===== config.mk =====
export PLATFORM = asap7
export DESIGN_NAME = sysid_info_slave
export DESIGN_NICKNAME = d
export VERILOG_FILES = /design/src/rtl/sysid_info_slave.sv
export SDC_FILE = /design/constraint.sdc
export NUM_CORES = 1
export LEC_CHECK = 0
export BUFFER_PORTS_ARGS = -buffer_cell BUFx2_ASAP7_75t_R
export CORE_ASPECT_RATIO = 1.2
export CORE_MARGIN = 1.5
export CORE_UTILIZATION = 55
export CORNER = WC
export CTS_CLUSTER_DIAMETER = 10
export CTS_CLUSTER_SIZE = 40
export DETAILED_ROUTE_END_ITERATION = 10
export PLACE_DENSITY = 0.75
export SKIP_LAST_GASP = 1
export SYNTH_ARGS = -nofsm -noshare
export SYNTH_HDL_FRONTEND = slang
export SYNTH_SLANG_ARGS = --single-unit

===== constraint.sdc =====
# times in ps, capacitances in fF
create_clock -name clock -period 555 [get_ports clock]
set_input_delay 138.75 -clock clock [delete_from_list [all_inputs] [get_ports clock]]
set_output_delay 138.75 -clock clock [all_outputs]
set_load 0.5 [all_outputs]

===== src/rtl/sysid_info_slave.sv =====
// System-ID / timestamp / uptime Avalon-MM slave with scratch registers.
// Zero wait states, fixed read latency of one cycle.
module sysid_info_slave #(
  parameter logic [31:0] SYSTEM_ID   = 32'd7,
  parameter logic [31:0] TIMESTAMP   = 32'h5284_E192,
  parameter int unsigned NUM_SCRATCH = 4
) (
  input  logic        clock,
  input  logic        reset_n,
  input  logic [3:0]  address,
  input  logic        read,
  input  logic        write,
  input  logic [31:0] writedata,
  input  logic [3:0]  byteenable,
  output logic [31:0] readdata,
  output logic        readdatavalid
);

  logic [63:0] r_counter;
  logic [31:0] r_snap;
  logic        r_en;
  logic [31:0] r_scratch [NUM_SCRATCH];
  logic [31:0] r_rdata;
  logic        r_rvalid;

  logic        w_ctrl_wr;
  logic        w_clr;
  logic        w_scr_hit;
  logic [31:0] w_rdata;

  assign w_ctrl_wr = write && (address == 4'd4) && byteenable[0];
  assign w_clr     = w_ctrl_wr && writedata[1];
  assign w_scr_hit = address[3] && ({29'd0, address[2:0]} < NUM_SCRATCH);

  always_comb begin
    w_rdata = '0;
    case (address)
      4'd0:    w_rdata = SYSTEM_ID;
      4'd1:    w_rdata = TIMESTAMP;
      4'd2:    w_rdata = r_counter[31:0];
      // High word comes from the snapshot so a LO-then-HI pair is coherent.
      4'd3:    w_rdata = r_snap;
      4'd4:    w_rdata = {31'd0, r_en};
      default: begin
        for (int i = 0; i < int'(NUM_SCRATCH); i++) begin
          if (w_scr_hit && (address[2:0] == 3'(i))) w_rdata = r_scratch[i];
        end
      end
    endcase
  end

  always_ff @(posedge clock or negedge reset_n) begin
    if (!reset_n) begin
      r_counter <= '0;
      r_snap    <= '0;
      r_en      <= 1'b1;
      r_rdata   <= '0;
      r_rvalid  <= 1'b0;
      for (int i = 0; i < int'(NUM_SCRATCH); i++) r_scratch[i] <= '0;
    end else begin
      r_rvalid <= read;
      if (read) r_rdata <= w_rdata;
      if (read && (address == 4'd2)) r_snap <= r_counter[63:32];

      if (w_clr)     r_counter <= '0;
      else if (r_en) r_counter <= r_counter + 64'd1;
      if (w_ctrl_wr) r_en <= writedata[0];

      for (int i = 0; i < int'(NUM_SCRATCH); i++) begin
        if (write && w_scr_hit && (address[2:0] == 3'(i))) begin
          for (int b = 0; b < 4; b++) begin
            if (byteenable[b]) r_scratch[i][8*b +: 8] <= writedata[8*b +: 8];
          end
        end
      end
    end
  end

  assign readdata      = r_rdata;
  assign readdatavalid = r_rvalid;

endmodule


* Word level (Yosys, flattened, before mapping)
Index checks and enable logic that the tools add are counted.
** Word-level totals
- Flip-flop bits (word level) :: 258
- Latch bits :: 0
- Bits in writable memories :: 0
- Bits in read-only memories :: 0
- Bits of input ports :: 44
- Output and inout port bits :: 33
- Logic and storage cells :: 70
- Memories :: 0
** Operators by class
- Add/sub/neg operators :: 1
- $mul :: 0
- Divide/modulo/power cells :: 0
- $lt $le $gt $ge :: 1
- Eq/ne operators :: 7
- Shift-type cells :: 0
- Muxes and demuxes :: 7
- Bitwise gates (word level) :: 0
- Reductions and logical operators :: 33
** Operators by type and width (count)
- one-hot mux 32 bit (5 select lines) :: 1
- 2-to-1 mux 32 bit :: 4
- 2-to-1 mux 64 bit :: 2
- adder 64 x 1 -> 64 bit, second input constant :: 1
- AND reduction 2 bit :: 16
- logical AND 1 bit :: 14
- equality test 4 x 2 -> 1 bit, second input constant :: 2
- equality test 3 x 2 -> 1 bit, second input constant :: 2
- equality test 4 x 1 -> 1 bit, second input constant :: 1
- equality test 4 x 3 -> 1 bit, second input constant :: 1
- zero test 4 bit :: 1
- equality test 3 x 1 -> 1 bit, second input constant :: 1
- zero test 3 bit :: 1
- less-than comparator 3 bit, second input constant :: 1
- nonzero test 2 bit :: 1

* Logic depth before layout (Yosys ltp)
Gate-level depths: netlist (run 1).
- Depth after elaboration :: 8
- Gate-level depth with buffers :: 8
- Depth with buffers taken out :: 5

* Worst setup path before layout (run 1)
Ideal clock, no wire load.
- Kind :: input -> register
- Start :: input address[0]
- End :: register r_counter[44]
- Setup time :: 35.5 ps
- Data arrival time :: 491.2 ps
- Data required time :: 519.5 ps
- Slack :: 28.3 ps
- Stages on the path :: 8
- Buffers on the path :: 3
- Path through :: BUFx2 > OR2x2 > OR5x1 > BUFx2 > BUFx2 > AOI211x1 > AO31x2 > AND3x1
** Between the ends
- Word-level cells in the longest chain between the ends :: 5
- Elaborated cells on any way between the ends :: 6
- Classes of those cells :: 1 x eq/ne; 1 x mux; 4 x reduce/logical
** Ends and longest elaborated chain
- start: declaration :: RTL line 10 : input logic [3:0] address,
- equality test 4 x 3 -> 1 bit (*) :: RTL line 31 : assign w_ctrl_wr = write && (address == 4'd4) && byteenable[0];
- logical AND 1 bit (*) (2 in series) :: RTL line 31
- logical AND 1 bit (*) :: RTL line 32 : assign w_clr = w_ctrl_wr && writedata[1];
- 2-to-1 mux 64 bit / nonzero test 2 bit (equally long branches)
- end signal: assignment :: RTL line 66 : else if (r_en) r_counter <= r_counter + 64'd1;
- end: declaration :: RTL line 19 : logic [63:0] r_counter;
Every way passes the cells marked *; elsewhere a longest branch is shown, timed or not.
A chain may end at the register's enable or synchronous reset.

* Worst setup path after layout (run 1)
- Start :: register r_counter[12]
- End :: register r_counter[63]
** Between the ends
- Word-level cells in the longest chain between the ends :: 3
** Ends and longest elaborated chain
- adder 64 x 1 -> 64 bit :: RTL line 66
- 2-to-1 mux 64 bit :: RTL line 66
- 2-to-1 mux 64 bit :: RTL line 65 : if (w_clr) r_counter <= '0;
Every way passes these cells. The select of a mux whose other input is x is not followed.

==> results summary, run 1 <==
The average cell area after synthesis came out at about 0.15 um^2. The tightest slew margin relative to the limit is approximately 21%. Using the TritonRoute via totals, the vias-per-cell ratio works out to a little under 8. The time the worst path needs with I/O delays and setup is approximately 530 ps. The number of clock sinks came out at 258. Counting flops and latches in the post-synthesis netlist gives approximately 260.

The number of distinct library cells after synthesis is 33. The die covers about 470 um^2. The share of total power in sequential cells came out at between 50 and 60%. The most used flip-flop cell after synthesis is DFFASRHQNx1. Of the cells placed in the final design, the portion with a size suffix greater than 1 is about a quarter. The cell that appears most often on the critical path is OR4x1. The floorplan step set the die height to approximately 23 um.

The placeable core region is 346 um^2. The fraction of synthesis flops using an asynchronous set or reset pin is 100%. By area the synthesized netlist is led by DFFASRHQNx1 (51%), NOR2x1 (5.7%), AO21x1 (5.0%).

The first global-routing pass estimated slightly below 7 mm of wire. TritonCTS built the clock tree. Once placement finished, the instance area stood at about 210 um^2. Of all nets on the critical path, the largest fanout is 12. The largest vdd supply drop came out at 0.00218 V. The M3 wirelength from detailed routing is 2.25 mm. The part of the total power dissipated in combinational logic came out at between 20% and 30%. The via total after detailed routing is around 14000. The clock buffer count from CTS is 12. The final worst slack is roughly 24 ps. The tree is rooted in a BUFx4. The clock-pin slew reported for the worst setup and hold paths after clock tree synthesis came out at between 50 and 60 ps. The wire-length estimate of the detail-placed layout is between 3 and 4 mm. The sum of routed wire length over all layers is 4.48 mm. In the synthesized netlist, the cells that appear most often are DFFASRHQNx1 (258), NOR2x1 (125), AO21x1 (109). The period utilization came out at roughly 96%. The count of standard-cell rows came out at 75.

The capturing element of the worst setup path is r_counter[63]. The routability congestion estimate from global placement is 0.597. The number of global-route vias before repair is ~12000. Data on the critical path is required at its endpoint by between 600 and 700 ps. Global routing consumed, over all layers together, between 10% and 20% of the routing resources. The worst-case clock buffer depth is 3.

The count of fill cells added during filler insertion came out at between 1500 and 2000. The post-cts gate resize count came out at 0. The setup path with the least slack is of type flip-flop to flip-flop. The gate count of the mapped netlist came out at roughly 1200. The number of pins with negative max-slew slack in the final report came out at 0.

The top cell type's share of synthesized area came out at 50.8%. The number of violations of the max-capacitance limit came out at 0. For this block, the initial DRC count from the detailed router was about 430.

The switching power came out at 0.317 mW. The iteration count of the initial detailed-routing pass came out at 4. The endpoint class of the critical path is a flip-flop.

The worst register-to-register path ends at r_counter[63]. The final number of hold-violating endpoints came to 0. The synthesis-to-layout area growth came out at 13.5%. The post-detailed-route DRC marker count is 0. The path category of the worst min-delay check is input port to asynchronous set/reset pin. For this run, the register share of the synthesized area comes to 50.8%. The critical path goes through OR4x1, OR5x1, OR4x1, OAI21x1, AND3x2. The flow ran to the end, and the final reports show no timing, DRC or antenna violations. STA puts the critical path data arrival time at 646 ps. Setup repair after global routing left no endpoint under its margin.

The share of power burned in the clock network came out at 22.4%. The final cell area excluding filler cells came out at 218 um^2. The total of warnings raised by yosys came out at 1.

The number of setup buffers added after CTS came out at 0. The diode insertion count for antenna repair is 0. The leakage power total came out at 1980 nW. In this run the power density over the cells is approximately 4500 mW/mm^2. The effective utilization at floorplan came out at 55.7%. The hold buffer count at CTS came out at 0. The dominant cell type by area after synthesis is DFFASRHQNx1. Setup violations remaining at the end of the flow were counted as 0. The mean routed wirelength per cell came out at ~2.6 um. After synthesis the cells add up to ~190 um^2. The slew at the pin closest to its max-slew limit came out at ~250 ps. The share of total power consumed by net switching is roughly 32%. The startpoint type of the worst setup path is a flip-flop.

The timing-limited maximum frequency is ~1900 MHz. The most critical setup path has its startpoint at r_counter[12]. In the post-synthesis netlist, the cell with the most instances is DFFASRHQNx1. Timing analysis after detailed placement gives a worst setup slack of about 27 ps. The pin count of the biggest net entering global routing came out at between 80 and 90. Setup total negative slack on the finished layout was measured at 0 ps. Between clock sinks in the finished design, the worst skew comes to 19.4 ps. The net total in the final layout came out at approximately 1600. The total power of the final layout is 0.977 mW. The startpoint identified for the worst register-to-register timing path is r_counter[12]. The cell with the largest stage delay on the worst path is DFFASRHQNx1. The total M4 wirelength after detailed routing is 581 um.

The number of cells on the worst reg-to-reg path came out at 5. The count of input and output buffers came out at 76. The number of nets still failing antenna checks after routing came out at 0. The die boundary width is 20.1 um. The setup slack of the worst register-to-register path is ~24 ps. In this run the top signal layer used is M6. The clock latency of the later-clocked register in the worst-skew pair is 143 ps. The delay of the slowest critical-path stage came out at between 100 and 150 ps. The count of pins on the block boundary came out at between 70 and 80. In this run the number of H-tree levels came out at 1. Cell internal power was estimated by the tool at roughly 0.66 mW.

The global-route congestion overflow total is 0. In the final routing, the length of wire on M2 measures between 1.5 and 2 mm. The end-of-flow core utilization came out at a little over three fifths.
[cells by family after synthesis]
logic type                Yosys count  share of synthesized area [%]
AOI/OAI and AO/OA                 349                           20.7
xor gates and xnor gates            5                          0.417
buffers and inverters             161                           5.40
DFF                               258                           50.8
other                               1                         0.0227
and+or+nand+nor                   469                           22.6
[worst min path at each step]
stage	slack, ps	to
floorplan	79	r_snap[0]
global placement	83	r_snap[0]
detailed placement	84	r_snap[0]
CTS	18	r_scratch[72]
global route	0.2	r_scratch[72]
finish	1	r_scratch[72]
[area by class of cell]
| class | instances | area (um^2) | share of cell area, % |
|---|---|---|---|
| clock buffers | 13 | 2.06 | 0.941 |
| tie cells | 258 | 11.3 | 5.17 |
| inverters | 60 | 2.64 | 1.21 |
| well taps | 150 | 4.37 | 2.00 |
| clock inverters | 7 | 1.92 | 0.881 |
| repair buffers | 176 | 14.1 | 6.47 |
| multi-input cells | 823 | 84.2 | 38.6 |
| flip-flops and latches | 258 | 97.8 | 44.8 |
[stage by stage]
step | std cells | hold slack (ps)
finish | 1745 | 1.06
CTS | 1745 | 17.9
global placement | 1725 | 82.7
detailed placement | 1725 | 83.7
global route | 1745 | 0.242
floorplan | 1500 | 79.1
[registers in the layout (all words and copies together), names as in the netlist]
name,cells
r_en,1
r_scratch,128
readdata,32
readdatavalid,1
r_snap,32
r_counter,64
[critical path: cells and delay by family, from the launching register on]
family,cells,cell delay (ps)
compound gates,1,35
flops,1,136
simple gates,4,328
[cells in the final DEF, fill, tap and decap left out, types with 2 or more instances in the layout]
cell and count:
AND2x2 46, AND3x1 45, AND4x1 7, AO211x2 2, AO21x1 109, AOI211x1 9
AOI21x1 42, AOI22x1 5, BUFx2 141, BUFx3 19, BUFx4 3, BUFx5 6
BUFx6f 9, BUFx8 11, DFFASRHQNx1 258, INVx1 59, NAND2x1 73, NOR2x1 125
NOR3x1 9, OA211x2 46, OA21x2 59, OA222x2 18, OA22x2 19, OA31x2 3
OAI21x1 25, OAI22x1 11, OR2x2 27, OR3x1 48, OR4x1 60, OR5x1 27
TIEHIx1 258, XOR2x2 5
[per-layer routing]
metal	vias to the layer above	global-route usage [%]
M4	77	2.14
M3	1179	23.3
M5	2	1.45
M2	7759	27.6
M1	4825	-
M7	-	0
M6	0	0
[power by group through the flow]
stage | registers, mW | clock network, mW | logic, mW
6_report | 0.534 | 0.218 | 0.225
5_1_grt | 0.538 | 0.230 | 0.237
4_1_cts | 0.532 | 0.218 | 0.224
3_5_place_dp | 0.543 | 0 | 0.223
3_3_place_gp | 0.543 | 0 | 0.219
2_1_floorplan | 0.534 | 0 | 0.172
Power figures use the tool's default switching activity.
==> run 2, diff against run 1 <==
- clock period: 555 -> 570 ps (I/O delays scaled with it)
==> run 2 against run 1 <==
Net effect: die area stayed put; register-to-register slack better by 4 ps; critical path depth stayed put; sequential cell count stayed put; utilization is 0.34 points lower; sequential power is 2% lower; non-clock buffer count is 17 lower; worst setup slack better by 4.4 ps; critical endpoint unchanged; largest power group unchanged.
==> results summary, run 2 (same netlist as run 1, synthesis figures left out) <==
The clock root buffer is BUFx4 (unchanged). The total buffers and inverters traversed by the critical path is 0 (unchanged). The endpoint of the most critical register-to-register path was r_counter[63] (unchanged). The register containing the most flip-flops in the final layout is r_scratch (unchanged). The share of cells above drive strength 1 came out at 26.0% (was 26.6%). The global-route wire length before repair is 6.79 mm (was 6.87 mm). The cell with the largest stage delay on the worst path was DFFASRHQNx1 (unchanged). The final worst slack is 28.3 ps (was 23.9 ps). The initial detailed-routing violation count is 379 (was 431). Largest registers: r_scratch x128, r_counter x64 (unchanged).

The worst-case clock buffer depth is 3 (unchanged). The final setup violation count is 0 (unchanged). The net total in the final layout came out at 1618 (was 1633). The count of placed standard cells in the final layout, fillers left out is 1732 (was 1745). The vertical die dimension came to 23.5 um (unchanged). The post-detailed-route DRC marker count came out at 0 (unchanged). The number of cells on the worst reg-to-reg path is 5 (unchanged). The end-of-flow core utilization came out at 62.9% (was 63.2%). The delay of the slowest critical-path stage is 129 ps (was 136 ps). The final number of hold-violating endpoints is 0 (unchanged).

The endpoint class of the critical path is a flip-flop (unchanged). The pin count of the biggest net entering global routing came to 79 (was 87). Leading cell types in the layout, fill and taps excluded: DFFASRHQNx1 (258), TIEHIx1 (258), BUFx2 (130) (was DFFASRHQNx1 (258), TIEHIx1 (258), BUFx2 (141)). The largest vdd supply drop is 0.00187 V (was 0.00218 V).

The hold buffer count at CTS came out at 0 (unchanged). The placeable core region is 346 um^2 (unchanged). The kind of cell adding the most delay to the critical path is simple AND/OR/NAND/NOR gates (unchanged). The power density normalized to cell area is 4380 mW/mm^2 (was 4470 mW/mm^2).

The die boundary width came out at 20.1 um (unchanged). The tightest hold margin came out at 13.3 ps (was 1.06 ps). The CTS tree is built (unchanged).

Setup repair after global routing missed its margin: no (unchanged). The count of pins on the block boundary came out at 77 (unchanged). The number of global-route vias before repair came out at 12100 (was 12200). The start of the worst register-to-register path was r_counter[23] (was r_counter[12]). The number of pins with negative max-slew slack in the final report came out at 0 (unchanged). The number of violations of the max-capacitance limit came out at 0 (unchanged). The setup TNS came out at 0 ps (unchanged). The worst setup slack before clock tree synthesis came out at 30.8 ps (was 27.3 ps).

The mean routed wirelength per cell came to 2.57 um (was 2.56 um). The total power of the final layout came out at 0.952 mW (was 0.977 mW). The routability congestion estimate from global placement is 0.599 (was 0.597). The area of the die came out at 472 um^2 (unchanged). The number of nets still failing antenna checks after routing is 0 (unchanged). The overall fraction of global-route tracks in use came out at 11.1% (was 11.2%).

The time the worst path needs with I/O delays and setup came out at 542 ps (was 531 ps). The synthesis-to-layout area growth came to 12.9% (was 13.5%). The count of standard-cell rows came to 75 (unchanged).

The clock latency of the later-clocked register in the worst-skew pair came out at 136 ps (was 143 ps). The startpoint type of the worst setup path is a flip-flop (unchanged). The depth of the critical timing path with buffers and inverters included was 5 (unchanged).

The path category of the worst min-delay check was input port to asynchronous set/reset pin (unchanged). The deepest level of the CTS H-tree came out at 1 (unchanged). The slew at the pin closest to its max-slew limit is 205 ps (was 254 ps).

The via total after detailed routing came out at 13800 (about the same). The worst endpoint required time came out at 677 ps (was 670 ps). The period utilization came out at 95.0% (was 95.7%). The tightest slew margin relative to the limit is 35.8% (was 20.5%). The post-route clock skew is 11.9 ps (was 19.4 ps). The flip-flop count of the largest register, all copies and words added is 128 (unchanged). The data arrival at the endpoint of the critical path is 649 ps (was 646 ps). The post-cts gate resize count came out at 0 (unchanged). The instance count after placement with tap cells included came to 1708 (was 1725). The top fanout value on the critical path came out at 12 (unchanged).

The number of clock sinks was 258 (unchanged). Cell-by-cell trace of the critical path: OR4x1, OR5x1, OR4x1, OAI21x1, AND3x2 (unchanged). The global-route congestion overflow total came out at 0 (unchanged).

The worst setup path startpoint is r_counter[23] (was r_counter[12]). The via density per instance came out at 7.98 (was 7.93). The final cell area excluding filler cells came out at 217 um^2 (was 218 um^2). The sum of routed wire length over all layers is 4.46 mm (was 4.48 mm). The capturing element of the worst setup path is r_counter[63] (unchanged). The diode insertion count for antenna repair came out at 0 (unchanged).

The most common cell type on the critical path was OR4x1 (unchanged). The clock buffer count from CTS came out at 14 (was 12). The kind of critical path is flip-flop to flip-flop (unchanged). The count of input and output buffers is 76 (unchanged).

The count of fill cells added during filler insertion came out at 1736 (was 1822). The clock-pin slew reported for the worst setup and hold paths after clock tree synthesis came out at 44 ps (was 55 ps). The number of setup buffers added after CTS is 0 (unchanged). The iteration count of the initial detailed-routing pass came out at 6 (was 4). The estimated wirelength of the detail-placed design is 3.24 mm (was 3.33 mm).

The area after detailed placement came out at 213 um^2 (was 214 um^2). The timing-limited maximum frequency came out at 1850 MHz (was 1880 MHz). The effective utilization at floorplan came out at 55.7% (unchanged). The setup slack of the worst register-to-register path is 28 ps (was 24 ps). The leakage power total came out at 1960 nW (was 1980 nW). Outcome: completed (unchanged).
-- run 2: cell count changes in the layout (fill, tap and decap cells not counted), sizes merged --
cell and change:
BUF -13, CKINVDC -1, INV +1
-- run 2: how the worst min path moves through the flow --
stage / cells past startpoint / endpoint / slack (ps) / startpoint
2_1_floorplan: 1 / r_snap[0] / 79 / r_snap[0]
3_3_place_gp: 1 / readdata[6] / 83 / readdata[6]
3_5_place_dp: 1 / readdata[6] / 83 / readdata[6]
4_1_cts: 1 / r_scratch[78] / 22 / reset_n
5_1_grt: 1 / r_scratch[110] / 15 / reset_n
6_report: 1 / r_scratch[110] / 13 / reset_n
-- run 2: layout make-up --
cell class,count,area [um^2],area share (%)
Tap cell,150,4.37,2.01
Clock buffer,17,2.65,1.22
Inverter,60,2.64,1.21
Tie cell,258,11.3,5.19
Clock inverter,7,1.50,0.691
Sequential cell,258,97.8,45.0
Timing Repair Buffer,159,12.8,5.89
Multi-Input combinational cell,823,84.2,38.8
-- run 2: report_power, final --
group	switching, mW	internal (mW)	total (mW)
combinational	0.0966	0.116	0.214
sequential	0.0658	0.454	0.521
clock	0.139	0.0788	0.217
total	0.301	0.649	0.952
-- run 2: per-layer routing --
layer | vias up | wire length [um] | global-route usage, %
M1 | 4797 | - | -
M2 | 7759 | 1540 | 27.5
M3 | 1182 | 2230 | 22.8
M4 | 81 | 593 | 2.29
M5 | 2 | 90 | 1.59
M6 | 0 | 0 | 0
M7 | - | 0 | 0
-- run 2: worst reg2reg max path: stages (launching register included) --
cell	delay, ps
DFFASRHQNx1	129
OR4x1	82
OR5x1	96
OR4x1	121
OAI21x1	41
AND3x2	47
==> run 3, diff against run 2 <==
- CORE_UTILIZATION: 55 -> 35
- PLACE_DENSITY: 0.75 -> 0.53
==> run 3 against run 2 <==
Net effect: combinational power up 2%; die area up 48%; non-clock buffer count up 7; largest power group unchanged.
==> results summary, run 3 (same netlist as run 1, synthesis figures left out) <==
The estimated wirelength of the detail-placed design was 3.71 mm (was 3.24 mm). The final worst slack came to 37.1 ps (was 28.3 ps). The die boundary width is 24.4 um (was 20.1 um). The kind of critical path is flip-flop to flip-flop (unchanged). The net total in the final layout is 1626 (was 1618).

The sum of routed wire length over all layers is 5.07 mm (was 4.46 mm). The effective utilization at floorplan is 35.5% (was 55.7%). The data arrival at the endpoint of the critical path was 613 ps (was 649 ps). The count of fill cells added during filler insertion is 2623 (was 1736). The routability congestion estimate from global placement came to 0.573 (was 0.599).

The area of the die came to 700 um^2 (was 472 um^2). The flip-flop count of the largest register, all copies and words added is 128 (unchanged). The total power of the final layout is 1.06 mW (was 0.952 mW).

The total M4 wirelength after detailed routing came out at 409 um (was 593 um). The period utilization is 93.5% (was 95.0%). The via density per instance came out at 7.74 (was 7.98). The count of pins on the block boundary is 77 (unchanged). The global-route congestion overflow total came out at 0 (unchanged). The timing-limited maximum frequency is 1880 MHz (was 1850 MHz).

The top fanout value on the critical path is 9 (was 12). Setup repair after global routing missed its margin: no (unchanged). The diode insertion count for antenna repair is 0 (unchanged). The worst setup slack before clock tree synthesis came out at 30.3 ps (was 30.8 ps).

The clock-pin slew reported for the worst setup and hold paths after clock tree synthesis came out at 27 ps (was 44 ps). The post-detailed-route DRC marker count is 0 (unchanged). The slew at the pin closest to its max-slew limit came out at 210 ps (was 205 ps). The post-route clock skew was 12.5 ps (was 11.9 ps). The final setup violation count came out at 0 (unchanged). The post-cts gate resize count is 0 (unchanged). The CTS tree is built (unchanged).

The final number of hold-violating endpoints came out at 0 (unchanged). Outcome: completed (unchanged). The M3 wirelength from detailed routing was 2.54 mm (was 2.23 mm). The largest vdd supply drop was 0.00340 V (was 0.00187 V). The overall fraction of global-route tracks in use came out at 8.57% (was 11.1%). The number of nets still failing antenna checks after routing is 0 (unchanged). The number of violations of the max-capacitance limit is 0 (unchanged). The vertical die dimension is 28.7 um (was 23.5 um).

The power density normalized to cell area came out at 4790 mW/mm^2 (was 4380 mW/mm^2). The worst-case clock buffer depth came out at 3 (unchanged). The M2 wire length came out at 2.02 mm (was 1.54 mm). The count of input and output buffers came out at 76 (unchanged). The time the worst path needs with I/O delays and setup came out at 533 ps (was 542 ps).

The synthesis-to-layout area growth is 15.4% (was 12.9%). The via total after detailed routing is 13800 (about the same). Largest registers: r_scratch x128, r_counter x64 (unchanged).

The startpoint type of the worst setup path is a flip-flop (unchanged). The global-route wire length before repair came out at 7.55 mm (was 6.79 mm). The clock buffer count from CTS came out at 15 (was 14). The clock latency of the later-clocked register in the worst-skew pair was 123 ps (was 136 ps). The register containing the most flip-flops in the final layout is r_scratch (unchanged). The worst endpoint required time came to 650 ps (was 677 ps).

The setup TNS came out at 0 ps (unchanged). The share of cells above drive strength 1 came to 26.4% (was 26.0%). The path category of the worst min-delay check is input port to asynchronous set/reset pin (unchanged).

The hold buffer count at CTS was 0 (unchanged). The placeable core region was 543 um^2 (was 346 um^2). The pin count of the biggest net entering global routing was 63 (was 79). The number of global-route vias before repair came out at 12100 (about the same). The clock root buffer is BUFx8 (was BUFx4).

The iteration count of the initial detailed-routing pass came to 4 (was 6). The mean routed wirelength per cell came out at 2.85 um (was 2.57 um). The number of setup buffers added after CTS came out at 0 (unchanged).

The number of clock sinks is 258 (unchanged). The number of pins with negative max-slew slack in the final report is 0 (unchanged). The tightest slew margin relative to the limit is 34.5% (was 35.8%). The endpoint class of the critical path was a flip-flop (unchanged).

Leading cell types in the layout, fill and taps excluded: DFFASRHQNx1 (258), TIEHIx1 (258), BUFx2 (133) (was DFFASRHQNx1 (258), TIEHIx1 (258), BUFx2 (130)). The deepest level of the CTS H-tree is 1 (unchanged). The count of standard-cell rows is 94 (was 75). The initial detailed-routing violation count came to 440 (was 379). The leakage power total is 2030 nW (was 1960 nW).
## run 3: cell count changes in the layout (fill, tap and decap cells not counted), sizes merged
| cell | delta |
|---|---|
| INV | -3 |
| BUF | +7 |
| CKINVDC | +4 |
## run 3: cell type report
type,count,area [um^2],area share [%]
Inverter,60,2.65,1.19
Timing Repair Buffer,166,13.2,5.95
Clock inverter,8,2.65,1.19
Tap cell,188,5.48,2.47
Tie cell,258,11.3,5.08
Sequential cell,258,97.8,44.0
Clock buffer,17,4.78,2.15
Multi-Input combinational cell,823,84.2,37.9
## run 3: metal layers
metal,part of all wire (%),track usage (%)
M2,40,21.6
M3,50,17.4
M4,8.1,1.44
M5,1.9,1.33
M6,0,0
M7,0,0
## run 3: critical path, stage by stage, from the launching register on
cell and delay, ps:
DFFASRHQNx1 123, OR5x1 95, OR3x1 77, OR4x1 120
OA31x2 53, AOI211x1 21
## run 3: path summary, 6_finish.rpt
path / start / endpoint / slack [ps] / depth (start not counted)
worst max-delay path: r_counter[3] / r_counter[52] / 37 / 5
worst min-delay path: reset_n / r_scratch[37] / 35 / 1
worst max register to register: r_counter[3] / r_counter[52] / 37 / 5
worst min register to register: readdata[22] / readdata[22] / 85 / 1
max in group asynchronous: reset_n / r_scratch[1] / 345 / 2
min in group clock: writedata[28] / r_scratch[124] / 55 / 2
## run 3: metrics by stage
stage	area, um^2	instances	utilization [%]	hold WS [ps]
after global placement	215	1753	39.6	84.7
final	222	1778	40.9	34.6
after global routing	222	1778	40.9	34.1
after CTS	222	1778	40.9	39.1
after detailed placement	215	1753	39.6	85.0
after floorplan	204	1500	-	79.1
## run 3: power by group
part | leakage (nW) | switching (mW) | internal [mW] | total (mW)
registers | 633 | 0.0659 | 0.457 | 0.523
logic | 1270 | 0.0992 | 0.118 | 0.218
clock network | 130 | 0.169 | 0.153 | 0.322
